**config.mk**
```make
export PLATFORM = ihp-sg13g2
export DESIGN_NAME = pixel_stream_framer_flat
export DESIGN_NICKNAME = d
export VERILOG_FILES = /design/src/rtl/pixel_stream_framer_pkg.sv /design/src/rtl/pixel_stream_framer_if.sv /design/src/rtl/pixel_stream_framer_fifo.sv /design/src/rtl/pixel_stream_framer.sv /design/src/flat_wrapper.sv
export SDC_FILE = /design/constraint.sdc
export NUM_CORES = 1
export LEC_CHECK = 0
export BUFFER_PORTS_ARGS = -buffer_cell sg13g2_buf_1
export CORE_MARGIN = 25
export CORE_UTILIZATION = 35
export CTS_BUF_LIST = sg13g2_buf_8
export DETAILED_ROUTE_END_ITERATION = 12
export PLACE_DENSITY_LB_ADDON = 0.08
export SKIP_CTS_REPAIR_TIMING = 1
export SYNTH_ARGS = -nofsm -noshare
export SYNTH_HDL_FRONTEND = slang
export SYNTH_SLANG_ARGS = --single-unit
```
**constraint.sdc**
```tcl
create_clock -name clk -period 1.8 [get_ports clk]
set_input_delay 0.18 -clock clk [delete_from_list [all_inputs] [get_ports clk]]
set_output_delay 0.18 -clock clk [all_outputs]
set_load 0.02 [all_outputs]
```
**src/rtl/pixel_stream_framer_pkg.sv**
```systemverilog
// Shared definitions for the pixel stream framer: FSM encoding, FIFO entry layout
// and the default buffer depth.
package pixel_stream_framer_pkg;

    typedef enum logic [1:0] {
        ST_IDLE   = 2'd0,
        ST_ACTIVE = 2'd1,
        ST_DRAIN  = 2'd2
    } state_t;

    localparam int DEPTH_DEFAULT = 16;

    // Entry layout, MSB first: {sof, eol, eof, rgb[23:0]}
    localparam int RGB_W   = 24;
    localparam int RGB_LSB = 0;
    localparam int EOF_BIT = 24;
    localparam int EOL_BIT = 25;
    localparam int SOF_BIT = 26;
    localparam int ENTRY_W = 27;

    function automatic logic [ENTRY_W-1:0] pack_entry(
        input logic             sof,
        input logic             eol,
        input logic             eof,
        input logic [RGB_W-1:0] rgb
    );
        return {sof, eol, eof, rgb};
    endfunction

endpackage

```
**src/rtl/pixel_stream_framer_if.sv**
```systemverilog
// Pixel handshake bundle: upstream pixels in, tagged pixels out to the display side.
interface pixel_stream_framer_if;
    import pixel_stream_framer_pkg::*;

    logic [RGB_W-1:0] in_rgb;
    logic             in_valid;
    logic             in_ready;
    logic [RGB_W-1:0] out_rgb;
    logic             out_valid;
    logic             out_ready;
    logic             out_sof;
    logic             out_eol;
    logic             out_eof;

    modport master (
        output in_rgb, in_valid, out_ready,
        input  in_ready, out_rgb, out_valid, out_sof, out_eol, out_eof
    );

    modport slave (
        input  in_rgb, in_valid, out_ready,
        output in_ready, out_rgb, out_valid, out_sof, out_eol, out_eof
    );

endinterface

```
**src/rtl/pixel_stream_framer_fifo.sv**
```systemverilog
// Synchronous first-word-fall-through FIFO; head entry is presented whenever not empty.
module sync_fwft_fifo #(
    parameter int WIDTH = 27,
    parameter int DEPTH = 16
) (
    input  logic                   clk,
    input  logic                   rst,
    input  logic                   wr_en,
    input  logic [WIDTH-1:0]       wr_data,
    input  logic                   rd_en,
    output logic [WIDTH-1:0]       rd_data,
    output logic                   empty,
    output logic [$clog2(DEPTH):0] count
);
    localparam int AW = $clog2(DEPTH);
    localparam logic [AW:0]   FULL_COUNT = (AW+1)'(DEPTH);
    localparam logic [AW:0]   CNT_ZERO   = {(AW+1){1'b0}};
    localparam logic [AW:0]   CNT_ONE    = (AW+1)'(1'b1);
    localparam logic [AW-1:0] PTR_ZERO   = {AW{1'b0}};
    localparam logic [AW-1:0] PTR_ONE    = AW'(1'b1);

    logic [WIDTH-1:0] mem_r [DEPTH];
    logic [AW-1:0]    wr_ptr_r;
    logic [AW-1:0]    rd_ptr_r;
    logic [AW:0]      count_r;
    logic             push_s;
    logic             pop_s;

    // Overflow and underflow are refused here as a second line of defence.
    assign push_s  = wr_en && (count_r != FULL_COUNT);
    assign pop_s   = rd_en && (count_r != CNT_ZERO);
    assign empty   = (count_r == CNT_ZERO);
    assign count   = count_r;
    assign rd_data = empty ? {WIDTH{1'b0}} : mem_r[rd_ptr_r];

    // Storage array, no reset: a slot is only read after it has been written.
    always_ff @(posedge clk) begin
        if (push_s) begin
            mem_r[wr_ptr_r] <= wr_data;
        end
    end

    // Pointer and occupancy tracking.
    always_ff @(posedge clk) begin
        if (rst) begin
            wr_ptr_r <= PTR_ZERO;
            rd_ptr_r <= PTR_ZERO;
            count_r  <= CNT_ZERO;
        end else begin
            if (push_s) begin
                wr_ptr_r <= wr_ptr_r + PTR_ONE;
            end
            if (pop_s) begin
                rd_ptr_r <= rd_ptr_r + PTR_ONE;
            end
            case ({push_s, pop_s})
                2'b10:   count_r <= count_r + CNT_ONE;
                2'b01:   count_r <= count_r - CNT_ONE;
                default: count_r <= count_r;
            endcase
        end
    end

endmodule

```
**src/rtl/pixel_stream_framer.sv**
```systemverilog
// Tags an incoming pixel stream with sof/eol/eof using frame dimensions latched at
// frame start, and buffers tagged pixels towards the display driver.
module pixel_stream_framer
    import pixel_stream_framer_pkg::*;
#(
    parameter int DEPTH = DEPTH_DEFAULT,
    parameter int DIM_W = 12
) (
    input  logic                   clk,
    input  logic                   rst,
    pixel_stream_framer_if.slave   bus,
    input  logic [DIM_W-1:0]       frame_width,
    input  logic [DIM_W-1:0]       frame_height,
    output logic [$clog2(DEPTH):0] fill_level,
    output logic                   frame_done,
    output logic                   busy
);
    localparam int FILL_W = $clog2(DEPTH) + 1;
    localparam logic [FILL_W-1:0] FULL_LEVEL = FILL_W'(DEPTH);
    localparam logic [FILL_W-1:0] FILL_ONE   = FILL_W'(1'b1);
    localparam logic [DIM_W-1:0]  DIM_ZERO   = {DIM_W{1'b0}};
    localparam logic [DIM_W-1:0]  DIM_ONE    = DIM_W'(1'b1);

    state_t              state_r, state_next_s;
    logic [DIM_W-1:0]    w_r, h_r, x_r, y_r;
    logic [DIM_W-1:0]    w_next_s, h_next_s, x_next_s, y_next_s;
    logic [DIM_W-1:0]    cur_w_s, cur_h_s, cur_x_s, cur_y_s;
    logic                sof_s, eol_s, eof_s;
    logic                accept_s, pop_s;
    logic                in_ready_r, in_ready_next_s;
    logic                frame_done_r, frame_done_next_s;
    logic                busy_r;
    logic [ENTRY_W-1:0]  wr_entry_s, rd_entry_s;
    logic                fifo_empty_s;
    logic [FILL_W-1:0]   count_s, count_next_s;

    assign accept_s   = bus.in_valid && in_ready_r;
    assign pop_s      = bus.out_ready && !fifo_empty_s;
    assign wr_entry_s = pack_entry(sof_s, eol_s, eof_s, bus.in_rgb);

    sync_fwft_fifo #(
        .WIDTH (ENTRY_W),
        .DEPTH (DEPTH)
    ) u_fifo (
        .clk     (clk),
        .rst     (rst),
        .wr_en   (accept_s),
        .wr_data (wr_entry_s),
        .rd_en   (pop_s),
        .rd_data (rd_entry_s),
        .empty   (fifo_empty_s),
        .count   (count_s)
    );

    assign bus.in_ready  = in_ready_r;
    assign bus.out_valid = !fifo_empty_s;
    assign bus.out_rgb   = rd_entry_s[RGB_LSB +: RGB_W];
    assign bus.out_sof   = rd_entry_s[SOF_BIT];
    assign bus.out_eol   = rd_entry_s[EOL_BIT];
    assign bus.out_eof   = rd_entry_s[EOF_BIT];
    assign fill_level    = count_s;
    assign frame_done    = frame_done_r;
    assign busy          = busy_r;

    // Position and tags of the pixel offered this cycle; in IDLE it opens a new frame.
    always_comb begin
        cur_w_s = w_r;
        cur_h_s = h_r;
        cur_x_s = x_r;
        cur_y_s = y_r;
        if (state_r == ST_IDLE) begin
            cur_w_s = (frame_width  == DIM_ZERO) ? DIM_ONE : frame_width;
            cur_h_s = (frame_height == DIM_ZERO) ? DIM_ONE : frame_height;
            cur_x_s = DIM_ZERO;
            cur_y_s = DIM_ZERO;
        end else begin
            cur_w_s = w_r;
            cur_h_s = h_r;
        end
        sof_s = (state_r == ST_IDLE);
        eol_s = (cur_x_s == (cur_w_s - DIM_ONE));
        eof_s = eol_s && (cur_y_s == (cur_h_s - DIM_ONE));
    end

    // Next state, raster counters, occupancy and handshake outputs.
    always_comb begin
        state_next_s      = state_r;
        w_next_s          = w_r;
        h_next_s          = h_r;
        x_next_s          = x_r;
        y_next_s          = y_r;
        frame_done_next_s = 1'b0;
        count_next_s      = count_s;
        case (state_r)
            ST_IDLE, ST_ACTIVE: begin
                if (accept_s) begin
                    w_next_s = cur_w_s;
                    h_next_s = cur_h_s;
                    if (eol_s) begin
                        x_next_s = DIM_ZERO;
                        y_next_s = cur_y_s + DIM_ONE;
                    end else begin
                        x_next_s = cur_x_s + DIM_ONE;
                        y_next_s = cur_y_s;
                    end
                    state_next_s = eof_s ? ST_DRAIN : ST_ACTIVE;
                end else begin
                    state_next_s = state_r;
                end
            end
            ST_DRAIN: begin
                // The eof entry is the last one queued, so its pop ends the frame.
                if (pop_s && rd_entry_s[EOF_BIT]) begin
                    state_next_s      = ST_IDLE;
                    frame_done_next_s = 1'b1;
                end else begin
                    state_next_s = ST_DRAIN;
                end
            end
            default: begin
                state_next_s = ST_IDLE;
            end
        endcase
        case ({accept_s, pop_s})
            2'b10:   count_next_s = count_s + FILL_ONE;
            2'b01:   count_next_s = count_s - FILL_ONE;
            default: count_next_s = count_s;
        endcase
        in_ready_next_s = (state_next_s != ST_DRAIN) && (count_next_s != FULL_LEVEL);
    end

    // State register and registered status outputs.
    always_ff @(posedge clk) begin
        if (rst) begin
            state_r      <= ST_IDLE;
            w_r          <= DIM_ZERO;
            h_r          <= DIM_ZERO;
            x_r          <= DIM_ZERO;
            y_r          <= DIM_ZERO;
            in_ready_r   <= 1'b0;
            frame_done_r <= 1'b0;
            busy_r       <= 1'b0;
        end else begin
            state_r      <= state_next_s;
            w_r          <= w_next_s;
            h_r          <= h_next_s;
            x_r          <= x_next_s;
            y_r          <= y_next_s;
            in_ready_r   <= in_ready_next_s;
            frame_done_r <= frame_done_next_s;
            busy_r       <= (state_next_s != ST_IDLE);
        end
    end

endmodule

```
**src/flat_wrapper.sv**
```systemverilog
// flat-port wrapper written by rule: the top's interface ports become plain ports
module pixel_stream_framer_flat import pixel_stream_framer_pkg::*;
#(
    parameter int DEPTH = DEPTH_DEFAULT,
    parameter int DIM_W = 12
)
  (clk, rst, frame_width, frame_height, fill_level, frame_done, busy, bus_in_rgb, bus_in_valid, bus_out_ready, bus_in_ready, bus_out_rgb, bus_out_valid, bus_out_sof, bus_out_eol, bus_out_eof);
  pixel_stream_framer_if bus_i ();
  input  logic clk;
  input  logic rst;
  input  logic [DIM_W-1:0] frame_width;
  input  logic [DIM_W-1:0] frame_height;
  output logic [$clog2(DEPTH):0] fill_level;
  output logic frame_done;
  output logic busy;
  input wire logic [$bits(bus_i.in_rgb)-1:0] bus_in_rgb;
  input wire logic [$bits(bus_i.in_valid)-1:0] bus_in_valid;
  input wire logic [$bits(bus_i.out_ready)-1:0] bus_out_ready;
  output wire logic [$bits(bus_i.in_ready)-1:0] bus_in_ready;
  output wire logic [$bits(bus_i.out_rgb)-1:0] bus_out_rgb;
  output wire logic [$bits(bus_i.out_valid)-1:0] bus_out_valid;
  output wire logic [$bits(bus_i.out_sof)-1:0] bus_out_sof;
  output wire logic [$bits(bus_i.out_eol)-1:0] bus_out_eol;
  output wire logic [$bits(bus_i.out_eof)-1:0] bus_out_eof;
  assign bus_i.in_rgb = bus_in_rgb;
  assign bus_i.in_valid = bus_in_valid;
  assign bus_i.out_ready = bus_out_ready;
  assign bus_in_ready = bus_i.in_ready;
  assign bus_out_rgb = bus_i.out_rgb;
  assign bus_out_valid = bus_i.out_valid;
  assign bus_out_sof = bus_i.out_sof;
  assign bus_out_eol = bus_i.out_eol;
  assign bus_out_eof = bus_i.out_eof;
  pixel_stream_framer #(.DEPTH(DEPTH), .DIM_W(DIM_W)) u_core (.clk(clk), .rst(rst), .bus(bus_i), .frame_width(frame_width), .frame_height(frame_height), .fill_level(fill_level), .frame_done(frame_done), .busy(busy));
endmodule
```
==> flow_summary.ini, run 1 <==
[setup_path]
crit_cells = 14
crit_buf_inv = 5
setup.worst_path.start = u_core.state_r[1]$_SDFF_PP0_
worstReg2RegStart = u_core.state_r[1]$_SDFF_PP0_
worstSetupEndpointType = register
reg2regPathDepth = 14
crit_required_ns = 2.06
critPathMaxFanout = 8
path_class = register to register
crit_family = simple AND/OR/NAND/NOR gates
path_cells = nor2_2, buf_1, nor4_2, a22oi_1, o21ai_1, nand3_1, nor4_2, nand3_1, buf_4, buf_16, buf_16, buf_16, or4_1, nand3_1
slowest_stage = dfrbpq_2
startpoint_type = register
cpPeakStageDelay_ns = 0.21
worst_ep_arrival_time_ns = 2.16

[final_layout]
final_util = 0.435
drive_gt1_frac = 0.136
final_area_um2 = 55100
area_growth_pct = 23.3
fin_nets = 2780
diodes = 0
fillers = 7377

[global_route]
track_usage = 0.0711
grt_pass1_wl_um = 135000
first_global_vias = 17500
grt-ovfl-total = 0
grt_max_degree = 17
antenna_found_initial = 0

[die]
die_area_um2 = 166000
core_um2 = 127000
die_x_um = 407
start_util = 0.353
num_io_pins = 88
die_h_um = 407
tapCellCount = 0
num_rows = 94

[sta]
setup_tns_ns = -2.44
tightest_slew_ns = 0.362
drv_fanout = 1
finalClockSkew_ns = 0.0170
fin_crit_ns = 1.90
finalSetupViolCount = 54
setup_ws_ns = -0.0960
timing_hold_violations_final = 0
finalCritPeriodShare = 1.05
drv_slew = 0
slew_headroom = 0.856
hold_slack_ns = 0.0601
rsz0062_at_grt = true
max_freq_mhz = 527

[detailed_routing]
viasPerCell = 5.84
ant_nets = 0
wirelength_um = 90800
drc = 0
wl_per_cell_um = 33.3
drtIter0Drc = 594
vias = 15900
drt_first_pass_iters = 6

[pwr]
pwr_density_cell_nw_per_um2 = 494
p_sw_frac = 0.195
power_frac_comb = 0.183
p_sw_mw = 5.30
seqPwrFrac = 0.588
vdd_drop_max_uv = 5790
p_leak_nw = 4820
clkPwrFrac = 0.229
internal-power_mw = 22.0

[status]
violations = max-fanout violations, negative setup slack
status = finished with violations

[clock_network]
cts.sinks = 502
clockBufferDepth = 3
clk_latency_ns = 0.38
cts_buffers = 80
cts-root-buf = buf_8
htree_levels = 4
tritoncts = built
clkSlewWorstSetupHoldPaths_ns = 0.03

[yosys]
avgSynthCellArea_um2 = 23.4
ys_types = 34
syn-instance-count = 1911
ys_seq_area_frac = 0.550
synth_warnings = 1
synth_seq_cells = 502
syn_area_um2 = 44700

[job]
cap_violations = 0

[min_path]
hold_path.class = input pin to register
holdPathStages = 2
hp-start = bus_in_rgb[10]

[placement]
place_congestion = 0.477
portBuffers = 87
place_area_um2 = 50500
hpwl_um = 66900
[logic make-up after synthesis]
| family | synth area share |
|---|---|
| multiplexers | 0.279 |
| buffers and inverters | 0.0461 |
| AO/OA/AOI/OAI | 0.0354 |
| other | 0.000162 |
| AND/OR/NAND/NOR | 0.0800 |
| XOR/XNOR | 0.00909 |
| flip-flops | 0.550 |
[registers in the layout, indices dropped and copies added, names as in the netlist, named ones only]
signal and count:
u_core.w_r 12, u_core.x_r 12, u_core.u_fifo.wr_ptr_r 4, u_core.busy 1, u_core.h_r 12, u_core.bus.in_ready 1
u_core.frame_done 1, u_core.state_r 2, u_core.u_fifo.rd_ptr_r 4, u_core.y_r 12, u_core.u_fifo.count 5, u_core.u_fifo.mem_r 432
[metrics by stage]
step	setup WS (ns)	std cells	power, mW
floorplan	0.0146	2412	18.9
global placement	-0.280	2582	20.2
detailed placement	-0.240	2582	20.3
CTS	-0.219	2665	26.5
global route	-0.269	2729	28.3
finish	-0.0960	2729	27.3
[cell usage in the layout (no fill, tap or decap), types with 12 or more instances in the layout]
cell / n
mux4_1: 128
dfrbpq_1: 495
nand3_1: 29
nor2_1: 51
nand2b_1: 17
and2_2: 12
a21oi_1: 50
buf_16: 31
dlygate4sd3_1: 15
a21oi_2: 22
buf_1: 249
nand4_1: 16
and2_1: 23
nor2_2: 16
o21ai_1: 74
nor2b_1: 17
a22oi_1: 13
xor2_1: 14
mux2_1: 420
xnor2_1: 14
tiehi: 502
buf_2: 68
buf_8: 169
inv_1: 25
nand2_1: 125
nor3_1: 20
buf_4: 23
[synth_stat cells, drive strengths merged]
library cell  number  area share
a21o               7      0.0020
a21oi             72       0.015
a221oi             2     0.00065
a22oi             13      0.0032
and2              35      0.0071
and3              11      0.0031
and4               6      0.0019
buf              240       0.043
dfrbpq           502        0.55
inv               23      0.0028
mux2             420        0.17
mux4             128        0.11
nand2            129       0.021
nand2b            17      0.0034
nand3             29      0.0059
nand3b             7      0.0020
nand4             16      0.0039
nor2              67       0.011
nor2b             18      0.0037
nor3              30      0.0066
nor4              18      0.0056
o21ai             74       0.015
or2                6      0.0012
or3                6      0.0017
or4                6      0.0019
tiehi              1     0.00016
xnor2             14      0.0045
xor2              14      0.0045
[path summary, 6_finish.rpt]
check / end / slack, ns
worst min-delay path: u_core.u_fifo.mem_r[8][10]$_DFFE_PP_ / 0.06
worst max-delay path: u_core.y_r[2]$_SDFFE_PP0P_ / -0.1
worst min register to register: u_core.u_fifo.mem_r[11][24]$_DFFE_PP_ / 0.28
worst max register to register: u_core.y_r[2]$_SDFFE_PP0P_ / -0.1
[layout make-up]
cell class | count | area (um^2) | share of cell area
Tie cell | 502 | 3640 | 0.0661
Clock buffer | 81 | 1910 | 0.0346
Multi-Input combinational cell | 1145 | 18400 | 0.333
Inverter | 23 | 125 | 0.00227
Timing Repair Buffer | 474 | 6480 | 0.118
Clock inverter | 2 | 10.9 | 0.000197
Sequential cell | 502 | 24600 | 0.446
[power by group through the flow]
stage / sequential [mW] / clock [mW] / combinational, mW
floorplan: 16.1 / 0 / 2.80
global placement: 16.2 / 0 / 4.05
detailed placement: 16.2 / 0 / 4.06
CTS: 16.0 / 6.39 / 4.08
global route: 16.1 / 6.84 / 5.39
finish: 16.0 / 6.24 / 4.99
[layer usage]
metal,up-vias,routed length [um],global-route usage
Metal5,-,0,0
Metal3,96,41900,0.123
Metal1,8481,-,-
Metal4,2,556,0
Metal2,7355,48400,0.165
Note: power is estimated with default switching activity, not from simulation.
==> inputs of run 2 (changes only) <==
Settings changed: RECOVER_POWER set to 25, SETUP_SLACK_MARGIN set to 0.15, SLEW_MARGIN set to 10.
==> run 2 against run 1 <==
Net effect: the run still ends with max-fanout violations, negative setup slack unresolved; first-iteration DRC count fell by 6.4%; critical path depth down 1; cell area shrank 0.46%; clock skew up 0.00053 ns; clock-buffer cell count stayed put; hold slack got worse by 0.0094 ns; largest cell class unchanged; largest power group unchanged.
==> flow_summary.ini, run 2 (synthesis results as in run 1) <==
[clock_network]
htree_levels = 4
cts-root-buf = buf_8
cts.sinks = 502
cts_buffers = 80
clk_latency_ns = 0.39
tritoncts = built
clockBufferDepth = 3
clkSlewWorstSetupHoldPaths_ns = 0.04

[setup_path]
ff2ff_setup_slack_ns = -0.09
path_class = register to register
slowest_stage = dfrbpq_2
crit_buf_inv = 4
critPathMaxFanout = 8
cpPeakStageDelay_ns = 0.22
worst_ep_arrival_time_ns = 2.15
startpoint_type = register
worstSetupEndpointType = register
path_cells = nor2_2, buf_2, nand4_1, buf_2, and3_1, nor3_1, mux2_1, mux2_1, nand4_1, buf_4, buf_1, or3_1, and4_1
crit_required_ns = 2.07
crit_family = simple AND/OR/NAND/NOR gates

[global_route]
grt_max_degree = 17
grt_pass1_wl_um = 133000
antenna_found_initial = 0
track_usage = 0.0703
grt-ovfl-total = 0
first_global_vias = 17300

[final_layout]
largest_reg_flops = 432
diodes = 0
fillers = 7392
final_util = 0.433
final_cell_mix = tiehi (502), dfrbpq_1 (497), mux2_1 (420)
final_common_cell = tiehi
registers.top_by_ff_count = u_core.u_fifo.mem_r
drive_gt1_frac = 0.125
fin_nets = 2782
area_growth_pct = 22.7

[sta]
rsz0062_at_grt = true
slew_headroom = 0.863
drv_fanout = 1
timing_hold_violations_final = 0
fin_crit_ns = 1.89
finalClockSkew_ns = 0.0176
drv_slew = 0
tightest_slew_ns = 0.343
max_freq_mhz = 530
finalCritPeriodShare = 1.05
setup_ws_ns = -0.0881
finalSetupViolCount = 28

[placement]
place_congestion = 0.481
portBuffers = 87
place_ws_ns = -0.259
hpwl_um = 65500

[detailed_routing]
ant_nets = 0
wl_per_cell_um = 32.8
vias = 15900
drc = 0
viasPerCell = 5.81
drt_first_pass_iters = 4
drtIter0Drc = 556
wirelength_um = 89500

[min_path]
hold_path.class = input pin to register

[pwr]
p_leak_nw = 4830
pwr_density_cell_nw_per_um2 = 506
vdd_drop_max_uv = 8110
power_mw = 27.8

[die]
core_um2 = 127000
start_util = 0.353
num_rows = 94
die_h_um = 407
die_x_um = 407
num_io_pins = 88
tapCellCount = 0
die_area_um2 = 166000

[status]
violations = max-fanout violations, negative setup slack
status = finished with violations

[job]
cap_violations = 0
## run 2: changes by cell type in the layout (fill, tap and decap cells not counted), sizes merged
| cell | before | now |
|---|---|---|
| dlygate4sd3 | 15 | 13 |
| buf | 540 | 544 |
## run 2: final timing paths
path                                    startpoint                               endpoint  cells after the start
min                                frame_height[0]             u_core.h_r[0]$_SDFFE_PP0P_                      3
min reg2reg  u_core.u_fifo.mem_r[14][25]$_DFFE_PP_  u_core.u_fifo.mem_r[14][25]$_DFFE_PP_                      2
max reg2reg           u_core.state_r[0]$_SDFF_PP0_         u_core.bus.in_ready$_SDFF_PP0_                     13
max                   u_core.state_r[0]$_SDFF_PP0_         u_core.bus.in_ready$_SDFF_PP0_                     13
## run 2: per-stage QoR
step | hold WS, ns | std cells | area (um^2) | setup TNS [ns]
floorplan | 0.262 | 2412 | 48400 | 0
global placement | 0.273 | 2585 | 50400 | -7.97
detailed placement | 0.276 | 2585 | 50400 | -8.28
CTS | -0.0711 | 2668 | 52300 | -13.90
global route | 0.000886 | 2731 | 54900 | -26.59
finish | 0.0507 | 2731 | 54900 | -1.12
## run 2: worst reg2reg max path: cells and delay by family, from the launching register on
kind,cells,stage delay (ns)
flip-flops,1,0.22
AND/OR/NAND/NOR,7,0.85
multiplexers,2,0.22
buffers and inverters,4,0.47
## run 2: final cells by class
cell class                 instances  area, um^2  area share
sequential                       502       24600       0.448
multi-input combinational       1145       18300       0.333
timing repair buffer             476        6330       0.115
tie                              502        3640      0.0664
clock buffer                      81        1910      0.0348
inverter                          23         125     0.00228
clock inverter                     2        10.9    0.000198
## run 2: layer usage
layer / share of wire / routed length [um] / global-route usage
Metal2: 0.53 / 47900 / 0.165
Metal3: 0.46 / 41200 / 0.120
Metal4: 0.0057 / 508 / 0
Metal5: 0 / 0 / 0
## run 2: report_power, final
group	switching, mW	internal, mW
registers	0.225	15.8
clock network	2.89	3.32
logic	2.26	3.28
